$ cat src/rtl/ila_reader_pkg.sv
// Shared definitions for the ILA capture-buffer readout engine.
// State encoding is fixed so software/debug views of the state register stay stable.
package ila_reader_pkg;

  // Readout FSM states; HEADER is only reachable when ILA_READER_HEADER_EN is defined.
  typedef enum logic [2:0] {
    StIdle    = 3'd0,
    StFetch   = 3'd1,
    StCapture = 3'd2,
    StSend    = 3'd3,
    StHeader  = 3'd4
  } ila_reader_state_e;

  // Cycles from an index change until ila_core presents the matching value.
  localparam int unsigned ReadLatency = 1;

  // Width of the counter that waits out the read latency in FETCH.
  localparam int unsigned LatW = (ReadLatency > 1) ? $clog2(ReadLatency) : 1;

endpackage

$ cat src/rtl/ila_reader.sv
// ILA capture-buffer readout engine: on start, walks index from 0 to samples-1 and streams
// each captured value out on a valid/ready byte stream, one beat per FETCH/CAPTURE/SEND pass.
// Optional: define ILA_READER_HEADER_EN to prepend a header beat carrying the sample count.
module ila_reader
  import ila_reader_pkg::*;
#(
  parameter int unsigned DATA_W   = 8,
  parameter int unsigned BUFFER_W = 8
) (
  input  logic                clk,
  input  logic                rst,
  input  logic                start,
  input  logic                abort,
  output logic                busy,
  output logic                done,
  input  logic [BUFFER_W-1:0] samples,
  output logic [BUFFER_W-1:0] index,
  input  logic [DATA_W-1:0]   value,
  output logic [DATA_W-1:0]   out_data,
  output logic                out_valid,
  output logic                out_last,
  input  logic                out_ready
);

  ila_reader_state_e   state_q;
  logic [BUFFER_W-1:0] index_q;
  logic [BUFFER_W-1:0] count_q;
  logic [DATA_W-1:0]   data_q;
  logic                valid_q;
  logic                last_q;
  logic                done_q;
  logic [LatW-1:0]     lat_q;

  logic                is_last_idx;
  logic                fetch_ready;

  // Final index of the latched dump; count_q is never zero outside IDLE/HEADER.
  assign is_last_idx = (index_q == (count_q - BUFFER_W'(1)));
  // ila_core has presented value for index_q once the read latency has elapsed.
  assign fetch_ready = (lat_q == LatW'(ReadLatency - 1));

  // Readout FSM with all stream/handshake outputs registered.
  always_ff @(posedge clk) begin
    if (rst) begin
      state_q <= StIdle;
      index_q <= '0;
      count_q <= '0;
      data_q  <= '0;
      valid_q <= 1'b0;
      last_q  <= 1'b0;
      done_q  <= 1'b0;
      lat_q   <= '0;
    end else begin
      done_q <= 1'b0;
      if ((state_q != StIdle) && abort) begin
        // Abort wins over a simultaneous handshake: that beat is treated as undelivered.
        valid_q <= 1'b0;
        last_q  <= 1'b0;
        done_q  <= 1'b1;
        lat_q   <= '0;
        state_q <= StIdle;
      end else begin
        unique case (state_q)
          StIdle: begin
            if (start) begin
              count_q <= samples;
              index_q <= '0;
              lat_q   <= '0;
`ifdef ILA_READER_HEADER_EN
              // Header carries the latched count, resized to the stream word.
              data_q  <= DATA_W'(samples);
              valid_q <= 1'b1;
              last_q  <= (samples == '0);
              state_q <= StHeader;
`else
              if (samples != '0) begin
                state_q <= StFetch;
              end else begin
                done_q <= 1'b1;
              end
`endif
            end
          end

`ifdef ILA_READER_HEADER_EN
          StHeader: begin
            if (out_ready) begin
              valid_q <= 1'b0;
              if (last_q) begin
                last_q  <= 1'b0;
                done_q  <= 1'b1;
                state_q <= StIdle;
              end else begin
                index_q <= '0;
                lat_q   <= '0;
                state_q <= StFetch;
              end
            end
          end
`endif

          StFetch: begin
            if (fetch_ready) begin
              lat_q   <= '0;
              state_q <= StCapture;
            end else begin
              lat_q <= lat_q + LatW'(1);
            end
          end

          StCapture: begin
            data_q  <= value;
            valid_q <= 1'b1;
            last_q  <= is_last_idx;
            state_q <= StSend;
          end

          StSend: begin
            // Beat is held untouched until the sink accepts it.
            if (out_ready) begin
              valid_q <= 1'b0;
              if (last_q) begin
                last_q  <= 1'b0;
                done_q  <= 1'b1;
                state_q <= StIdle;
              end else begin
                index_q <= index_q + BUFFER_W'(1);
                lat_q   <= '0;
                state_q <= StFetch;
              end
            end
          end

          default: begin
            valid_q <= 1'b0;
            last_q  <= 1'b0;
            state_q <= StIdle;
          end
        endcase
      end
    end
  end

  assign busy      = (state_q != StIdle);
  assign done      = done_q;
  assign index     = index_q;
  assign out_data  = data_q;
  assign out_valid = valid_q;
  assign out_last  = last_q;

`ifndef SYNTHESIS
  // A stalled beat must stay put unless the dump is aborted.
  a_stall_stable : assert property (@(posedge clk) disable iff (rst)
    (out_valid && !out_ready && !abort) |=> (out_valid && $stable(out_data) && $stable(out_last)));

  // out_last only ever qualifies a valid beat.
  a_last_valid : assert property (@(posedge clk) disable iff (rst)
    out_last |-> out_valid);

  // Reads never run past the latched count.
  a_index_range : assert property (@(posedge clk) disable iff (rst)
    (state_q inside {StFetch, StCapture, StSend}) |-> (index_q < count_q));
`endif

endmodule

$ cat config.mk
export PLATFORM = asap7
export DESIGN_NAME = ila_reader
export DESIGN_NICKNAME = d
export VERILOG_FILES = /design/src/rtl/ila_reader_pkg.sv /design/src/rtl/ila_reader.sv
export SDC_FILE = /design/constraint.sdc
export NUM_CORES = 1
export LEC_CHECK = 0
export BUFFER_PORTS_ARGS = -buffer_cell BUFx2_ASAP7_75t_R
export CAP_MARGIN = 25
export CORE_MARGIN = 2
export CORE_UTILIZATION = 55
export CORNER = WC
export CTS_BUF_LIST = BUFx4_ASAP7_75t_R
export DETAILED_ROUTE_END_ITERATION = 8
export GPL_TIMING_DRIVEN = 0
export PLACE_DENSITY = 0.81
export SYNTH_ARGS = -nofsm -noshare
export SYNTH_HDL_FRONTEND = slang
export SYNTH_SLANG_ARGS = --single-unit
$ cat constraint.sdc
# times in ps, capacitances in fF
create_clock -name clk -period 555 [get_ports clk]
set_clock_uncertainty 5 [all_clocks]
set_input_delay 111 -clock clk [delete_from_list [all_inputs] [get_ports clk]]
set_output_delay 111 -clock clk [all_outputs]
set_load 5 [all_outputs]
# After elaboration in Yosys (flattened, before gate mapping)
# Cells that the tools add are included.
classes:
  n_eq_ne: 9
  n_reduce_logical: 14
  muxes: 24
  addsub: 3
  bitwise_logic: 2
ops:
  columns: ["operator", "count"]
  rows:
  - ["$mux 8", 3]
  - ["$pmux 8 s2", 1]
  - ["$mux 3", 4]
  - ["$pmux 3 s4", 1]
  - ["$mux 1", 11]
  - ["$ne 2x2->1 const B", 5]
  - ["$pmux 1 s3", 3]
  - ["$add 8x1->8 const B", 1]
  - ["$eq 8x8->1", 1]
  - ["$reduce_and 4->1", 2]
  - ["$reduce_bool 8->1", 1]
  - ["$sub 8x1->8 const B", 1]
  - ["$eq 3x2->1 const B", 2]
  - ["$reduce_bool 3->1", 2]
  - ["$reduce_and 5->1", 1]
  - ["$reduce_and 2->1", 2]
  - ["$reduce_or 2->1", 2]
  - ["$eq 3x1->1 const B", 1]
  - ["$logic_not 3->1", 1]
  - ["$reduce_and 3->1", 1]
  - ["$not 1->1", 2]
  - ["$pmux 1 s2", 1]
  - ["$reduce_bool 2->1", 1]
  - ["$add 1x1->1 const B", 1]
  - ["$logic_and 1x1->1", 1]
word_totals:
  word_cells: 60
  out_inout_bits: 20
  inputBits: 21
  register_bits: 31

# Depth between registers and ports, before layout
# Gate-level depths: netlist (run 1).
depth:
  ltp_word: 5
  ltp_mapped: 8
  mapped_depth_nobuf: 5

# Worst setup path after synthesis (run 1)
# OpenSTA, ideal clock, no wires.
synth_timing:
  path_kind: "input to register"
  from: "input port out_ready"
  to: "register index_q[4], in the netlist index[4]"
  path_stages: 6
  t_required_ps: 522.7
  path_buffers: 1
  arrival_ps: 386.6
  setup_ps: 27.3
  path_slack_ps: 136.1
  path_cell_list: "INVx1 > OR5x1 > OR4x1 > OAI21x1 > OA211x2 > BUFx3"
synth_between:
  elab_chain_len: 2
synth_lines:
  columns: ["element", "line_no", "source"]
  rows:
  - ["start: declaration", "ila_reader.sv:22", "input logic out_ready"]
  - ["$ne 2x2->1 (no source line)", null, null]
  - ["$reduce_and 5->1 (no source line)", null, null]
  - ["end signal: assignment", "ila_reader.sv:127", "index_q <= index_q + BUFFER_W'(1);"]
  - ["end: declaration", "ila_reader.sv:26", "logic [BUFFER_W-1:0] index_q;"]
# Every way passes these cells.
# A chain may end at the register's enable or synchronous reset.

# Worst setup path in the final report (run 1)
layout_timing:
  from: "register state_q[0]"
  to: "register index_q[4], in the netlist index[4]"
layout_between:
  elab_chain_len: 4
layout_lines:
  columns: ["element", "line_no", "source"]
  rows:
  - ["start: declaration", "ila_reader.sv:25", "ila_reader_state_e state_q;"]
  - ["start signal: assignment", "ila_reader.sv:45", "state_q <= StIdle;"]
  - ["start signal: assignment", "ila_reader.sv:61", "state_q <= StIdle;"]
  - ["start signal: assignment", "ila_reader.sv:77", "state_q <= StFetch;"]
  - ["parallel branches: the longest is 4 deep, another holds $reduce_and 5->1", null, null]
# Parallel ways; which one is timed is not known.

==> flow_summary.yaml, run 1 <==
sta:
  max_freq_mhz: 2360
  period_minus_slack_ps: 424
  period_share_pct: 76.4
  setup_viol: 0
  max_slew_margin_pct: 66.6
  rsz0062_at_grt: "no"
  worstMarginPinSlew_ps: 107
  maxSlewViolCount: 0
  setup-tns-final_ps: 0
  hold_viol_final: 0
yosys:
  synth_area_leaders: "DFFHQNx1 35%, OA211x2 8.8%, BUFx2 7.0%"
  syn_area_um2: 23.9
  synth_nets: 218
  syn_area_per_cell_um2: 0.121
  synth_compound_area_share_pct: 20.7
  yosysUniqueCellTypes: 27
  synthSimpleGateAreaFrac_pct: 22.3
  synth-seq-cells: 29
  synth_comb_area_leader: "simple AND/OR/NAND/NOR gates"
  yosysTopAreaCell: "DFFHQNx1"
  synth_top_area_share_pct: 35.4
  synthCells: 197
  synthXorXnorAreaFrac_pct: 7.50
  ys_seq_area_share_pct: 35.4
  ys_warn_count: 1
  synth_fa_ha_area_share_pct: 0
critical_path:
  worstSetupPathType: "reg2reg"
  slowest_stage: "OR5x1"
  cpPeakStageDelay_ps: 103
  worst-path-buf-inv: 2
  crit_fanout: 8
  path_delay_family: "simple AND/OR/NAND/NOR gates"
  crit_chain: "BUFx6f -> OR5x1 -> OR4x1 -> OAI21x1 -> OA211x2 -> BUFx3"
  cp.arrival_ps: 479
  crit_path_end_kind: "flip-flop"
  cp.required_ps: 610
  start_kind: "flip-flop"
detailed_routing:
  ant_nets: 0
  drtPass1Iterations: 2
  avgViaCountPerCell: 6.23
  wl_um: 466
  routedWlPerCell_um: 1.61
  first_iter_violations: 43
  drcViolationCount: 0
  wl_m4_um: 43
  via_count: 1801
  wl_m3_um: 203
  drt-m2-wl_um: 188
floorplanning:
  row_count: 23
  core-area_um2: 40.6
  start_util_pct: 58.9
  dieArea_um2: 112
  die_y_um: 10.6
  die_w_um: 10.6
  boundaryPins: 41
job:
  max_cap_viol_count: 0
global_route:
  grtUsageTotal_pct: 5.16
  grt_pass1_vias: 1689
  grt_max_degree: 11
  overflow: 0
  grt_pass1_wl_um: 752
place:
  globalplace.congestion: 0.518
  place_area_um2: 28.1
  dp_hpwl_um: 379
  io_buffers: 39
power:
  p_per_area_nw_per_um2: 3690
  p_leak_nw: 387
  max-vdd-ir-drop_uv: 1460
finish:
  layout-drive-gt1-share_pct: 48.1
  fillers: 242
  mostFrequentLayoutCell: "BUFx2"
  fin_area_um2: 28.8
  multiInputGateArea_um2: 12.1
  nets: 264
  seqCellArea_um2: 8.46
  areaGrowthSynthToFinish_pct: 20.3
  antenna_cells: 0
  layout_common_cells: "62 x BUFx2, 29 x DFFHQNx1, 27 x INVx1"
clock_tree:
  numCtsBuffers: 5
  clk_pin_slew_ps: 29
  cts_resized: 0
  tritoncts: "done"
  cts-root-buf: "BUFx4"
  cts.sinks: 29
  h-tree-depth: 2
  cts_hold_buf: 0
  clk_latency_ps: 76
  postCtsSetupRepairBufs: 0
  clock_path_buffers: 2
worst_hold_path:
  min_path_type: "in2reg"
status:
  status: "finished clean"
synthesized netlist by cell type (all sizes together):
library cell and number:
OAI22 1, OA21 6, OR3 9, AOI21 4
NOR2 6, INV 28, XNOR2 11, NAND2 15
BUF 27, AND5 1, OAI21 2, NAND3 2
OA222 1, OR2 5, OA211 18, AND3 6
AO21 14, OR4 2, AND2 3, DFFHQN 29
OR5 4, AND4 3
path summary, 6_finish.rpt:
kind,from,to,slack [ps],cells past startpoint
max reg2reg,state_q[0],index[4],131,6
min reg2reg,out_last,out_last,108,2
max,state_q[0],index[4],131,6
min,rst,index[6],63,2
area by class of cell:
| class | instances | area share (%) |
|---|---|---|
| Clock inverter | 1 | 0.203 |
| Clock buffer | 6 | 2.13 |
| Buffer | 27 | 7.45 |
| Inverter | 28 | 4.31 |
| Timing Repair Buffer | 39 | 9.88 |
| Multi-Input combinational cell | 113 | 42.0 |
| Tap cell | 46 | 4.66 |
| Sequential cell | 29 | 29.4 |
where the power goes:
part	internal [mW]	switching [mW]	leakage (nW)
sequential	0.0511	0.00159	76.0
combinational	0.0119	0.00999	301
clock	0.0155	0.0158	10.6
total	0.0785	0.0274	387
per-layer routing:
layer / track usage, % / up-vias / share of wire, %
M5: 2.11 / 0 / 6.7
M2: 11.2 / 929 / 40
M7: 0 / - / 0
M6: 0 / 0 / 0
M4: 2.23 / 33 / 9.2
M1: - / 733 / -
M3: 9.73 / 106 / 44
cells by family (layout without fill, tap and decap cells):
family | Yosys count | in the layout
simple gates | 56 | 56
buf+inv | 55 | 101
compound gates | 46 | 46
flops | 29 | 29
xor+xnor | 11 | 11
stage by stage:
step	hold WS [ps]	instances	setup WS, ps	power, mW	utilization, %
final	63.0	289	131	0.106	70.9
after global placement	109	282	80.9	0.0765	69.2
after CTS	62.9	289	132	0.106	70.9
after floorplan	100	197	136	0.0721	-
after detailed placement	108	282	77.5	0.0766	69.2
after global routing	62.6	289	119	0.109	70.9
flip-flops by register name, indices dropped and copies added (netlist names):
| name | flops |
|---|---|
| count_q | 8 |
| out_last | 1 |
| done | 1 |
| state_q | 2 |
| index | 8 |
| out_valid | 1 |
| out_data | 8 |
Note: power is estimated with default switching activity, not from simulation.
==> run 2: changes to the inputs <==
--- a/config.mk
+++ b/config.mk
@@ -5,15 +5,16 @@
 export SDC_FILE = /design/constraint.sdc
 export NUM_CORES = 1
 export LEC_CHECK = 0
+export ABC_AREA = 1
 export BUFFER_PORTS_ARGS = -buffer_cell BUFx2_ASAP7_75t_R
 export CAP_MARGIN = 25
 export CORE_MARGIN = 2
-export CORE_UTILIZATION = 55
+export CORE_UTILIZATION = 51
 export CORNER = WC
 export CTS_BUF_LIST = BUFx4_ASAP7_75t_R
 export DETAILED_ROUTE_END_ITERATION = 8
 export GPL_TIMING_DRIVEN = 0
-export PLACE_DENSITY = 0.81
+export PLACE_DENSITY = 0.79
 export SYNTH_ARGS = -nofsm -noshare
 export SYNTH_HDL_FRONTEND = slang
 export SYNTH_SLANG_ARGS = --single-unit
==> constraint.sdc (replaced) <==
# times in ps, capacitances in fF
create_clock -name clk -period 380 [get_ports clk]
set_clock_uncertainty 5 [all_clocks]
set_input_delay 76 -clock clk [delete_from_list [all_inputs] [get_ports clk]]
set_output_delay 76 -clock clk [all_outputs]
set_load 5 [all_outputs]
==> run 2 against run 1 <==
The flow now finishes with violations (negative setup slack). Clock power increased by 52%. Highest routed layer unchanged. Largest power group unchanged. Flip-flop and latch count unchanged. Via count grew 8.7%. Synthesized area is 6.6% higher. Critical path depth is 2 higher. Die area up 9.2%. Worst setup slack worse by 140 ps. Sequential share of layout area decreased by 3.0 points. Critical path type unchanged. Design area grew 11%. Global-route usage fell by 0.059 points. Combinational power grew to 2.7 times the previous value. Count of clock-buffer cells in the layout shrank 1.
==> flow_summary.yaml, run 2 <==
floorplanning:
  die_w_um: 11.1
  start_util_pct: 54.2
  dieArea_um2: 123
  row_count: 25
  core-area_um2: 47.0
  die_y_um: 11.1
  boundaryPins: 41
detailed_routing:
  first_iter_violations: 21
  via_count: 1958
  avgViaCountPerCell: 5.99
  drtPass1Iterations: 2
  routedWlPerCell_um: 1.57
  wl_um: 514
  ant_nets: 0
  drcViolationCount: 0
yosys:
  ys_warn_count: 1
  synth-seq-cells: 29
  yosysUniqueCellTypes: 29
  async_flop_share_pct: 0
  synthCells: 212
  syn_area_um2: 25.5
  synth_most_common_cell: "INVx1"
  synth_top_area_share_pct: 33.2
  syn_area_per_cell_um2: 0.120
  synth_area_leaders: "DFFHQNx1 33%, INVx1 6.0%, NOR2x1 5.8%"
  ys_seq_area_share_pct: 33.2
  synth_nets: 233
  synthTopCellsByCount: "35 x INVx1, 29 x DFFHQNx1, 17 x NOR2x1, 16 x NAND2x1"
  yosysTopAreaCell: "DFFHQNx1"
  synthFlopType: "DFFHQNx1"
critical_path:
  slowest_stage: "DFFHQNx1"
  r2r_slack_ps: -8
  cpPeakStageDelay_ps: 107
  worstSetupPathType: "reg2reg"
  cp.arrival_ps: 441
  worst-path-buf-inv: 1
  crit_chain: "NAND2x1 -> BUFx3 -> XOR2x2 -> XOR2x2 -> NAND2x1 -> NOR3x1 -> NAND3x1 -> AOI21x1"
  worstSetupPathDepth: 8
  path_delay_family: "simple AND/OR/NAND/NOR gates"
  crit_fanout: 3
  reg2regPathDepth: 8
  start_kind: "flip-flop"
  cp.required_ps: 433
  crit_path_end_kind: "flip-flop"
worst_hold_path:
  hold_depth: 2
  min_path_type: "in2reg"
sta:
  worstMarginPinSlew_ps: 99.3
  setup-tns-final_ps: -7.66
  hold_viol_final: 0
  setup_ws_ps: -7.66
  period_minus_slack_ps: 388
  max_slew_margin_pct: 69.0
  period_share_pct: 102
  maxSlewViolCount: 0
  rsz0062_at_grt: "yes"
  max_freq_mhz: 2580
  setup_viol: 1
global_route:
  grt_pass1_wl_um: 811
  overflow: 0
  grt_pass1_vias: 1781
  grtUsageTotal_pct: 5.10
  grt_max_degree: 11
finish:
  antenna_cells: 0
  layout-drive-gt1-share_pct: 44.8
  fin_area_um2: 32.0
  fin_util_pct: 68.1
  mostFrequentLayoutCell: "BUFx2"
  areaGrowthSynthToFinish_pct: 25.6
  nets: 297
  layout_common_cells: "65 x BUFx2, 34 x INVx1, 29 x DFFHQNx1"
clock_tree:
  cts_hold_buf: 0
  clk_pin_slew_ps: 31
  clk_latency_ps: 79
  numCtsBuffers: 5
  h-tree-depth: 2
  clock_path_buffers: 2
  cts-root-buf: "BUFx4"
  cts.sinks: 29
  tritoncts: "done"
place:
  globalplace.congestion: 0.540
  dp_hpwl_um: 413
  place_area_um2: 29.9
  io_buffers: 40
job:
  max_cap_viol_count: 0
status:
  status: "complete, but fails checks"
  violations: "negative setup slack"
power:
  p_leak_nw: 401
  p_per_area_nw_per_um2: 5930
  max-vdd-ir-drop_uv: 1580
-- run 2: kinds of logic after synthesis --
| kind of cell | synth area share, % |
|---|---|
| flip-flops | 33.2 |
| AO/OA/AOI/OAI | 22.8 |
| AND/OR/NAND/NOR | 28.8 |
| XOR/XNOR | 3.78 |
| buffers and inverters | 11.5 |
-- run 2: worst paths after layout --
kind                    from    endpoint
setup reg to reg  count_q[0]    out_last
hold / removal           rst    index[6]
hold reg to reg   count_q[7]  count_q[7]
setup / recovery  count_q[0]    out_last
-- run 2: report_power, final --
part           internal, mW  switching, mW
registers            0.0775        0.00437
logic                0.0271         0.0325
clock network        0.0210         0.0268
total                 0.126         0.0637
-- run 2: timing repair --
item / CTS / global route
pin swaps: 2 / 6
setup buffers: 10 / 7
setup endpoints to repair: 13 / 14
resized for setup: 0 / 2
-- run 2: final cells by class --
type,count,area (µm²)
timing repair buffer,57,4.21
multi-input combinational,129,14.2
clock buffer,5,0.510
buffer,13,1.02
tap,50,1.46
fill,259,15.0
inverter,41,1.92
sequential,29,8.46
clock inverter,3,0.219
-- run 2: layer usage --
metal	vias to the layer above	wire length, µm	global-route usage, %
M2	1014	196	10.6
M1	804	-	-
M6	0	0	0
M3	110	236	9.40
M4	30	47	2.54
M7	-	0	0
M5	0	33	2.55
-- run 2: through the flow --
step	total power [mW]	worst slack (ps)	hold WS [ps]	cells
after detailed placement	0.140	-19.7	78.8	302
after floorplan	0.130	2.04	64.0	212
after global placement	0.140	-18.1	78.0	302
final	0.190	-7.66	24.6	327
after CTS	0.188	0.479	24.7	320
after global routing	0.195	-18.6	24.9	327
